===== config.mk =====
export PLATFORM = asap7
export DESIGN_NAME = cpu_clk_ctrl
export DESIGN_NICKNAME = d
export VERILOG_FILES = /design/src/rtl/cpu_clk_ctrl.sv
export SDC_FILE = /design/constraint.sdc
export NUM_CORES = 1
export LEC_CHECK = 0
export BUFFER_PORTS_ARGS = -buffer_cell BUFx2_ASAP7_75t_R
export CAP_MARGIN = 25
export CELL_PAD_IN_SITES_DETAIL_PLACEMENT = 1
export CELL_PAD_IN_SITES_GLOBAL_PLACEMENT = 1
export CORE_UTILIZATION = 28
export CORNER = BC
export DETAILED_ROUTE_END_ITERATION = 10
export PLACE_DENSITY = 0.51
export SLEW_MARGIN = 20
export SYNTH_ARGS = -nofsm -noshare
export SYNTH_HDL_FRONTEND = slang
export SYNTH_SLANG_ARGS = --single-unit
export TNS_END_PERCENT = 20

===== constraint.sdc =====
# times in ps, capacitances in fF
create_clock -name CLK -period 631 [get_ports CLK]
set_input_delay 126.2 -clock CLK [delete_from_list [all_inputs] [get_ports CLK]]
set_output_delay 126.2 -clock CLK [all_outputs]
set_load 2 [all_outputs]

===== src/rtl/cpu_clk_ctrl.sv =====
// cpu_clk_ctrl: run-rate controller for the MIPS core.
// Issues a registered one-cycle cpu_en pulse in pause, slow, fast or single-step mode.
// Divider changes take effect only on a period boundary. Halt requests from the core are honoured.
`timescale 1ns/1ps
module cpu_clk_ctrl #(
    parameter int unsigned CNT_W      = 24,
    parameter int unsigned DIV_FAST   = 4,
    parameter int unsigned DIV_SLOW   = 1000000,
    parameter int unsigned DEB_CYCLES = 16
) (
    input  logic        CLK,
    input  logic        RST_n,
    input  logic [1:0]  mode,
    input  logic        step_btn,
    input  logic        halt_req,
    input  logic        resume,
    output logic        cpu_en,
    output logic [1:0]  state,
    output logic [31:0] en_count
);

    typedef enum logic [1:0] {
        StIdle     = 2'b00,
        StRun      = 2'b01,
        StStepWait = 2'b10,
        StHalted   = 2'b11
    } state_e;

    localparam logic [CNT_W-1:0] DivFast = CNT_W'(DIV_FAST);
    localparam logic [CNT_W-1:0] DivSlow = CNT_W'(DIV_SLOW);
    localparam logic [CNT_W-1:0] CntOne  = CNT_W'(1);
    localparam logic [7:0]       DebLast = 8'(DEB_CYCLES - 1);

    logic             sync1_q, sync2_q;
    logic             filt_q;
    logic             step_pulse_q;
    logic [7:0]       deb_cnt_q;

    state_e           state_q;
    logic [CNT_W-1:0] cnt_q;
    logic [CNT_W-1:0] div_q;
    logic             cpu_en_q;
    logic [31:0]      en_count_q;
    logic             boundary;
    logic             run_mode;

    // Divider selected by a run mode (only called with 01 or 10)
    function automatic logic [CNT_W-1:0] div_for(input logic [1:0] m);
        return (m == 2'b01) ? DivSlow : DivFast;
    endfunction

    assign boundary = (cnt_q == (div_q - CntOne));
    assign run_mode = (mode == 2'b01) || (mode == 2'b10);

    // Synchronise and debounce step_btn; emit one pulse per accepted rising level
    always_ff @(posedge CLK or negedge RST_n) begin
        if (!RST_n) begin
            sync1_q      <= 1'b0;
            sync2_q      <= 1'b0;
            filt_q       <= 1'b0;
            deb_cnt_q    <= 8'd0;
            step_pulse_q <= 1'b0;
        end else begin
            sync1_q      <= step_btn;
            sync2_q      <= sync1_q;
            step_pulse_q <= 1'b0;
            if (sync2_q != filt_q) begin
                if (deb_cnt_q == DebLast) begin
                    filt_q       <= sync2_q;
                    deb_cnt_q    <= 8'd0;
                    step_pulse_q <= sync2_q;
                end else begin
                    deb_cnt_q <= deb_cnt_q + 8'd1;
                end
            end else begin
                deb_cnt_q <= 8'd0;
            end
        end
    end

    // Run-rate FSM with period counter and registered enable/count outputs
    always_ff @(posedge CLK or negedge RST_n) begin
        if (!RST_n) begin
            state_q    <= StIdle;
            cnt_q      <= '0;
            div_q      <= DivFast;
            cpu_en_q   <= 1'b0;
            en_count_q <= 32'd0;
        end else begin
            cpu_en_q <= 1'b0;
            case (state_q)
                StIdle: begin
                    cnt_q <= '0;
                    if (run_mode) div_q <= div_for(mode);
                    if (halt_req)           state_q <= StHalted;
                    else if (run_mode)      state_q <= StRun;
                    else if (mode == 2'b11) state_q <= StStepWait;
                end
                StRun: begin
                    if (halt_req) begin
                        cnt_q   <= '0;
                        state_q <= StHalted;
                    end else if (boundary) begin
                        cnt_q      <= '0;
                        cpu_en_q   <= 1'b1;
                        en_count_q <= en_count_q + 32'd1;
                        if (run_mode)           div_q   <= div_for(mode);
                        if (mode == 2'b00)      state_q <= StIdle;
                        else if (mode == 2'b11) state_q <= StStepWait;
                    end else begin
                        cnt_q <= cnt_q + CntOne;
                    end
                end
                StStepWait: begin
                    cnt_q <= '0;
                    if (halt_req) begin
                        state_q <= StHalted;
                    end else begin
                        // A step right after a boundary pulse is dropped so cpu_en never
                        // stays high on two consecutive cycles.
                        if (step_pulse_q && !cpu_en_q) begin
                            cpu_en_q   <= 1'b1;
                            en_count_q <= en_count_q + 32'd1;
                        end
                        if (mode != 2'b11) state_q <= StIdle;
                    end
                end
                StHalted: begin
                    cnt_q <= '0;
                    if (resume && !halt_req) state_q <= StIdle;
                end
                default: state_q <= StIdle;
            endcase
        end
    end

    assign cpu_en   = cpu_en_q;
    assign state    = state_q;
    assign en_count = en_count_q;

endmodule

# After elaboration in Yosys (flattened, before gate mapping)
# Cells that the tools add are included.
[word_totals] ff_bits=95 word_cells=77
[op_classes] n_addsub=4 eq_ne=17 mux=32 n_reduce_logical=14
[op_table] operator="32-bit two-way mux" n=4
[op_table] operator="24-bit two-way mux" n=5
[op_table] operator="24-bit one-hot mux with 2 select lines" n=2
[op_table] operator="32-bit one-hot mux with 2 select lines" n=1
[op_table] operator="32-bit by 1-bit adder with 32-bit output, second input constant" n=1
[op_table] operator="24-bit by 1-bit adder with 24-bit output, second input constant" n=1
[op_table] operator="24-bit equality test" n=1
[op_table] operator="24-bit by 1-bit subtractor with 24-bit output, second input constant" n=1
[op_table] operator="20-bit two-way mux" n=1
[op_table] operator="2-bit two-way mux" n=9
[op_table] operator="8-bit two-way mux" n=2
[op_table] operator="2-bit inequality test, second input constant" n=6
[op_table] operator="8-bit by 1-bit adder with 8-bit output, second input constant" n=1
[op_table] operator="2-bit equality test, second input constant" n=4
[op_table] operator="8-bit by 4-bit equality test with 1-bit output, second input constant" n=1
[op_table] operator="2-bit one-hot mux with 4 select lines" n=1
[op_table] operator="1-bit two-way mux" n=6
[op_table] operator="3-bit inequality test, second input constant" n=2
[op_table] operator="3-bit AND reduction" n=2
[op_table] operator="5-bit AND reduction" n=1
[op_table] operator="2-bit by 1-bit equality test with 1-bit output, second input constant" n=2
[op_table] operator="2-bit zero test" n=2
[op_table] operator="2-bit nonzero test" n=2
[op_table] operator="3-bit OR reduction" n=1
[op_table] operator="other kinds (6)" n=8

# Logic depth before layout (Yosys ltp)
# Gate-level depths: netlist of run 1.
[depth] ltp_word=6 mapped_depth=9 mapped_depth_nobuf=7

# Least setup slack after synthesis of run 1
# OpenSTA, ideal clock, no wires.
[synth_path] path_type="register -> register" start="register cnt_q[0]" end="register cnt_q[23]" t_arrival_ps=283.6 required_time_ps=616.4 slack_ps=332.8 path_stages_with_launch=10 synth_period_minus_slack_ps=298.2 cell_sequence="DFFASRHQNx1 -> OR5x1 -> OR5x1 -> BUFx3 -> OR4x1 -> BUFx3 -> OR4x1 -> OR2x2 -> XOR2x2 -> AND2x4"
[synth_between] elab_chain_cells=4
[synth_rtl] item="from (decl)" line_no="40" text="logic [CNT_W-1:0] cnt_q;"
[synth_rtl] item="from (signal assigned)" line_no="111" text="cnt_q <= cnt_q + CntOne;"
[synth_rtl] item="24-bit by 1-bit adder with 24-bit output or 24-bit equality test (tied branches)" line_no="111, 52"
[synth_rtl] item="24-bit two-way mux (*)" line_no="103" text="end else if (boundary) begin"
[synth_rtl] item="24-bit two-way mux (*)" line_no="100" text="if (halt_req) begin"
[synth_rtl] item="24-bit one-hot mux with 2 select lines (*)" line_no="91" text="case (state_q)"
# Every way passes the cells marked *; elsewhere a longest branch is shown, timed or not.
# A chain may end at the register's enable or synchronous reset.

# Worst setup path after layout of run 1
[layout_path] start="register cnt_q[16]" end="register en_count_q[25] (netlist: en_count[25])"
[layout_between] elab_chain_cells=3
[layout_rtl] item="24-bit equality test" line_no="52" text="assign boundary = (cnt_q == (div_q - CntOne));"
[layout_rtl] item="2-bit inequality test (no source line)"
[layout_rtl] item="5-bit AND reduction (no source line)"
[layout_rtl] item="to (signal assigned)" line_no="106" text="en_count_q <= en_count_q + 32'd1;"
[layout_rtl] item="to (signal assigned)" line_no="123" text="en_count_q <= en_count_q + 32'd1;"
[layout_rtl] item="to (decl)" line_no="43" text="logic [31:0] en_count_q;"
# No other way between the ends.

==> impl_metrics.csv, run 1 <==
group,metric,value,unit
clocking,cts_tree,"done",
critical_path,worst-r2r-setup-slack,285,ps
route,route.detailed.wl_per_inst,1.79,µm
critical_path,regToRegStartpoint,"cnt_q[16]$_DFF_PN0_",
route,wl_m2,431,µm
clocking,postCtsHoldBufs,0,
flow_run,cap_violations,0,
worst_hold_path,min_path_type,"reg -> reg",
sta,worstMarginPinSlew,179,ps
global_routing,track_usage,0.0526,
clocking,cts_num_sinks,73,
route,wl_m4,57,µm
clocking,htreeDepth,3,
pwr,p_leak,30.4,nW
route,viasPerCell,6.10,
clocking,cts_resized,0,
yosys,async_flop_share,1.00,
critical_path,crit_start,"cnt_q[16]$_DFF_PN0_",
critical_path,crit_required,665,ps
sta,fmax,2.89,GHz
critical_path,reg2regPathDepth,7,
floorplan,die_h,15.9,µm
place,dp_hpwl,727,µm
global_routing,grt_pass1_vias,3465,
layout,multiInputGateArea,23.6,µm²
worst_hold_path,worstHoldEndpoint,"sync2_q$_DFF_PN0_",
sta,final_hold_viol_count,0,
yosys,synth-main-ff-cell,"DFFASRHQNx1",
route,ant_nets,0,
layout,nFillCells,1082,
sta,post-route-period-util,0.549,
route,drt_iter0_markers,62,
layout,drive_above_1_share,0.296,
place,place_ws,289,ps
yosys,ys_ff_latch,73,
yosys,synth_commonest_cells,"DFFASRHQNx1 (73), INVx1 (49), XNOR2x2 (26), OR3x1 (23), AND3x1 (21)",
floorplan,rows,51,
global_routing,overflow,0,
pwr,ir_drop,0.00189,V
yosys,netlist_instances,347,
yosys,synth_area_leader_cell,"DFFASRHQNx1",
place,globalplace.congestion,0.514,
critical_path,crit_path_end_kind,"flip-flop",
critical_path,cp_max_fo,32,
yosys,synth_area_per_cell,0.156,µm²
layout,area_growth,19.8,%
global_routing,grt_pass1_wl,1680,µm
worst_hold_path,whs_path_depth,1,
route,m3WireLength,489,µm
yosys,yosysTopAreaCellShare,0.510,
place,portBuffers,41,
sta,finalSetupViolations,0,
critical_path,arrival,380,ps
yosys,yosysMostFrequentCell,"DFFASRHQNx1",
floorplan,dieArea,253,µm²
sta,maxSlewViolCount,0,
clocking,cts-root-buf,"BUFx4",
clocking,cts_buffer_depth,2,
critical_path,start_kind,"flip-flop",
critical_path,critPathKind,"reg -> reg",
yosys,synth_area,54.2,µm²
clocking,cts_setup_buffers,0,
layout,num_antenna_cells,0,
yosys,synth_area_leaders,"DFFASRHQNx1 (51%), XNOR2x2 (7.7%), INVx1 (4.0%), OR4x1 (3.8%), OR3x1 (3.7%)",
sta,fin_setup_tns,0,ps
sta,rsz0062_at_grt,"no",
floorplan,chipWidth,15.9,µm
sta,slew_headroom,0.442,
yosys,yosys_warnings,1,
floorplan,pin_count,42,
clocking,clock_latency,49,ps
route,route.vias.total,3469,
route,routed_wl,1020,µm
clocking,numCtsBuffers,9,
sta,period_needed,346,ps
layout,regArea,27.7,µm²
run_status,status,"complete, no violations",
yosys,seq_area_frac_synth,0.510,
floorplan,fp.coreArea,191,µm²
sta,worst_slack,285,ps
global_routing,grt_max_degree,52,
pwr,powerDensity,6310,nW/µm²
floorplan,initial_core_util,0.284,
route,drcViolationCount,0,
critical_path,reg2reg_to,"en_count[25]$_DFFE_PN0P_",
clocking,cts.clk_slew.worst_paths,20,ps
layout,finalNetCount,469,
layout,finish.utilization,0.340,
sta,fin_skew,4.53,ps
yosys,synth_cell_types,28,
place,place_inst,553,
worst_hold_path,worstHoldStart,"sync1_q$_DFF_PN0_",
layout,instances_no_fill,569,
route,dr.pass1.iters,3,
[layout make-up]
| class | instances | area share |
|---|---|---|
| tie cells | 73 | 0.0491 |
| repair buffers | 42 | 0.0473 |
| clock inverters | 5 | 0.0141 |
| well taps | 102 | 0.0458 |
| flip-flops and latches | 73 | 0.426 |
| clock buffers | 11 | 0.0213 |
| inverters | 49 | 0.0330 |
| multi-input cells | 214 | 0.363 |
[metrics by stage]
stage	hold slack [ps]	total power, mW	area [µm²]
after floorplan	30.8	0.255	57.4
after global placement	31.0	0.281	62.7
after detailed placement	31.3	0.282	62.7
after CTS	31.3	0.415	65.0
after global routing	32.3	0.427	65.0
final	31.2	0.410	65.0
[kinds of logic (layout without fill, tap and decap cells)]
logic type,Yosys count,count (layout),synth area share
DFF,73,73,0.510
and+or+nand+nor,140,140,0.247
xor gates and xnor gates,39,39,0.116
other,1,73,0.000806
buffers and inverters,59,107,0.0535
AOI/OAI and AO/OA,35,35,0.0728
[layer usage]
metal / global-route usage / share of wire
M7: 0 / 0
M6: 0 / 0
M5: 0.0216 / 0.039
M4: 0.0180 / 0.056
M3: 0.103 / 0.48
M2: 0.116 / 0.42
[worst max-delay path, stage by stage (launching register included)]
cell	delay [ps]
DFFASRHQNx1	57
OR4x1	43
OA21x2	23
OA22x2	17
OR5x1	34
AO21x1	77
OR5x1	51
XNOR2x2	22
[flip-flops by register name (all words and copies together), names as in the netlist]
register      flops
en_count         32
cnt_q            24
deb_cnt_q         8
div_q             2
state             2
cpu_en            1
filt_q            1
step_pulse_q      1
sync1_q           1
sync2_q           1
[cells in the final DEF (no fill, tap or decap), types with 7 or more instances in the layout]
cell / netlist / final
DFFASRHQNx1: 73 / 73
TIEHIx1: 1 / 73
INVx1: 49 / 49
BUFx2: 8 / 41
XNOR2x2: 26 / 26
OR3x1: 23 / 23
AND3x1: 21 / 21
OR4x1: 20 / 20
NAND2x1: 18 / 18
AND2x2: 14 / 14
OR5x1: 14 / 14
OAI21x1: 13 / 13
XOR2x2: 12 / 12
OR2x2: 11 / 11
BUFx4: 0 / 9
OA21x2: 8 / 8
AND4x1: 7 / 7
[power by group]
part / internal, mW / switching [mW] / total, mW
sequential: 0.137 / 0.0222 / 0.159
clock: 0.0619 / 0.0717 / 0.134
combinational: 0.0533 / 0.0642 / 0.118
total: 0.252 / 0.158 / 0.410
[worst max-delay path by stage]
stage                          endpoint  slack (ps)  depth (start not counted)
2_1_floorplan       cnt_q[23]$_DFF_PN0_         333                          9
5_1_grt        en_count[25]$_DFFE_PN0P_         274                          7
4_1_cts        en_count[25]$_DFFE_PN0P_         284                          7
3_3_place_gp   en_count[27]$_DFFE_PN0P_         292                          6
3_5_place_dp   en_count[25]$_DFFE_PN0P_         289                          7
6_report       en_count[25]$_DFFE_PN0P_         285                          7
Note: power is estimated with default switching activity, not from simulation.
==> run 2: changes to the inputs <==
--- a/config.mk
+++ b/config.mk
@@ -12,7 +12,7 @@
 export CORE_UTILIZATION = 28
 export CORNER = BC
 export DETAILED_ROUTE_END_ITERATION = 10
-export PLACE_DENSITY = 0.51
+export PLACE_DENSITY = 0.53
 export SLEW_MARGIN = 20
 export SYNTH_ARGS = -nofsm -noshare
 export SYNTH_HDL_FRONTEND = slang
==> constraint.sdc (replaced) <==
# times in ps, capacitances in fF
create_clock -name CLK -period 300 [get_ports CLK]
set_input_delay 60 -clock CLK [delete_from_list [all_inputs] [get_ports CLK]]
set_output_delay 60 -clock CLK [all_outputs]
set_load 2 [all_outputs]
==> impl_metrics.csv, run 2 (synthesis results as in run 1) <==
group,metric,value,unit
run_status,status,"complete, no violations",
layout,instances_no_fill,580,
worst_hold_path,worstHoldStart,"step_btn",
place,dp_hpwl,773,µm
sta,final_hold_viol_count,0,
critical_path,cp_max_fo,21,
floorplan,rows,51,
floorplan,die_h,15.9,µm
global_routing,grt_max_degree,39,
global_routing,grt_pass1_wl,1730,µm
critical_path,arrival,326,ps
route,dr.pass1.iters,4,
sta,slew_headroom,0.564,
floorplan,fp.coreArea,191,µm²
sta,fin_setup_tns,0,ps
sta,fin_skew,4.12,ps
pwr,ir_drop,0.00333,V
worst_hold_path,whs_path_depth,1,
global_routing,busiest_layer,"M2",
pwr,p_int,555,µW
critical_path,crit_required,335,ps
place,place_inst,565,
layout,drive_above_1_share,0.312,
floorplan,pin_count,42,
flow_run,cap_violations,0,
critical_path,start_kind,"flip-flop",
clocking,cts-root-buf,"BUFx4",
clocking,cts_setup_buffers,0,
pwr,switching_share,0.360,
pwr,p_sw,313,µW
sta,post-route-period-util,0.973,
global_routing,gr-usage-m3,0.106,
clocking,cts_buffer_depth,2,
sta,finalSetupViolations,0,
sta,timing.hold.ws,9.77,ps
global_routing,m4_usage,0.0213,
floorplan,initial_core_util,0.284,
layout,finalNetCount,481,
layout,largest_reg_flops,32,
global_routing,overflow,0,
pwr,p_leak,31.9,nW
critical_path,critPathKind,"reg -> reg",
pwr,power.share.clock,0.310,
route,drcViolationCount,0,
global_routing,track_usage,0.0536,
clocking,postCtsHoldBufs,0,
global_routing,grt_pass1_vias,3476,
critical_path,regToRegStartpoint,"cnt_q[18]$_DFF_PN0_",
place,globalplace.congestion,0.525,
layout,area_growth,21.0,%
sta,period_needed,292,ps
clocking,cts.clk_slew.worst_paths,17,ps
clocking,cts_resized,0,
clocking,htreeDepth,3,
sta,maxSlewViolCount,0,
sta,rsz0062_at_grt,"no",
place,portBuffers,41,
clocking,cts_tree,"done",
global_routing,grt_use_m2,0.120,
critical_path,worst-r2r-setup-slack,8,ps
layout,num_antenna_cells,0,
worst_hold_path,min_path_type,"in -> reg",
route,routed_wl,1050,µm
layout,mostFrequentLayoutCells,"DFFASRHQNx1 (73), TIEHIx1 (73), INVx1 (49), BUFx2 (43), XNOR2x2 (26)",
sta,worstMarginPinSlew,139,ps
clocking,cts_num_sinks,73,
critical_path,crit_path_end_kind,"flip-flop",
critical_path,reg2reg_to,"en_count[15]$_DFFE_PN0P_",
sta,fmax,3.43,GHz
clocking,clock_latency,48,ps
worst_hold_path,worstHoldEndpoint,"sync1_q$_DFF_PN0_",
pwr,power_frac_comb,0.307,
route,viasPerCell,6.20,
pwr,p_seq_frac,0.383,
route,route.detailed.wl_per_inst,1.81,µm
route,route.vias.total,3596,
floorplan,dieArea,253,µm²
route,drt_iter0_markers,52,
route,ant_nets,0,
clocking,numCtsBuffers,9,
floorplan,chipWidth,15.9,µm
critical_path,reg2regPathDepth,8,
pwr,powerDensity,13200,nW/µm²
-- run 2: changes by cell type in the layout (fill, tap and decap cells not counted), sizes merged --
| cell | delta |
|---|---|
| INV | -2 |
| CKINVDC | -2 |
| BUF | +15 |
-- run 2: layout make-up --
class / instances / area, µm²
tie cells: 73 / 3.19
multi-input cells: 214 / 23.6
clock buffers: 14 / 1.71
clock inverters: 1 / 0.0875
repair buffers: 54 / 4.24
inverters: 49 / 2.14
fillers: 1064 / 125
well taps: 102 / 2.97
flip-flops and latches: 73 / 27.7
-- run 2: metal layers --
layer	wire length, µm	vias up
M1	-	1355
M2	440	2105
M3	520	102
M4	54	34
M5	33	0
M6	0	0
M7	0	-
-- run 2: power groups by stage --
stage               clock network [mW]  logic (mW)  registers, mW
detailed placement                   0       0.269          0.340
global placement                     0       0.268          0.339
finish                           0.269       0.266          0.332
global route                     0.287       0.283          0.336
floorplan                            0       0.207          0.330
CTS                              0.276       0.270          0.333
-- run 2: critical path: stages (launching register included) --
cell and delay, ps:
DFFASRHQNx1 53, OR4x1 42, OA21x2 23, OA22x2 17, OR5x1 34, AO21x1 23, BUFx6f 19, OR5x1 37
XNOR2x2 22
-- run 2: how the worst max path moves through the flow --
| stage | start | end | slack [ps] |
|---|---|---|---|
| 3_3_place_gp | div_q[18]$_DFFE_PN0P_ | en_count[15]$_DFFE_PN0P_ | 17 |
| 5_1_grt | cnt_q[18]$_DFF_PN0_ | en_count[7]$_DFFE_PN0P_ | 2 |
| 4_1_cts | div_q[18]$_DFFE_PN0P_ | en_count[11]$_DFFE_PN0P_ | 12 |
| 2_1_floorplan | cnt_q[0]$_DFF_PN0_ | cnt_q[23]$_DFF_PN0_ | 2 |
| 6_report | cnt_q[18]$_DFF_PN0_ | en_count[15]$_DFFE_PN0P_ | 8 |
| 3_5_place_dp | div_q[18]$_DFFE_PN0P_ | en_count[15]$_DFFE_PN0P_ | 15 |
-- run 2: metrics by stage --
step	setup WS, ps	power (mW)	util	area, µm²
after floorplan	1.84	0.537	-	57.4
after global placement	16.9	0.607	0.334	63.8
after detailed placement	14.5	0.609	0.334	63.8
after CTS	11.8	0.879	0.343	65.6
after global routing	1.54	0.906	0.343	65.6
final	8.11	0.867	0.343	65.6
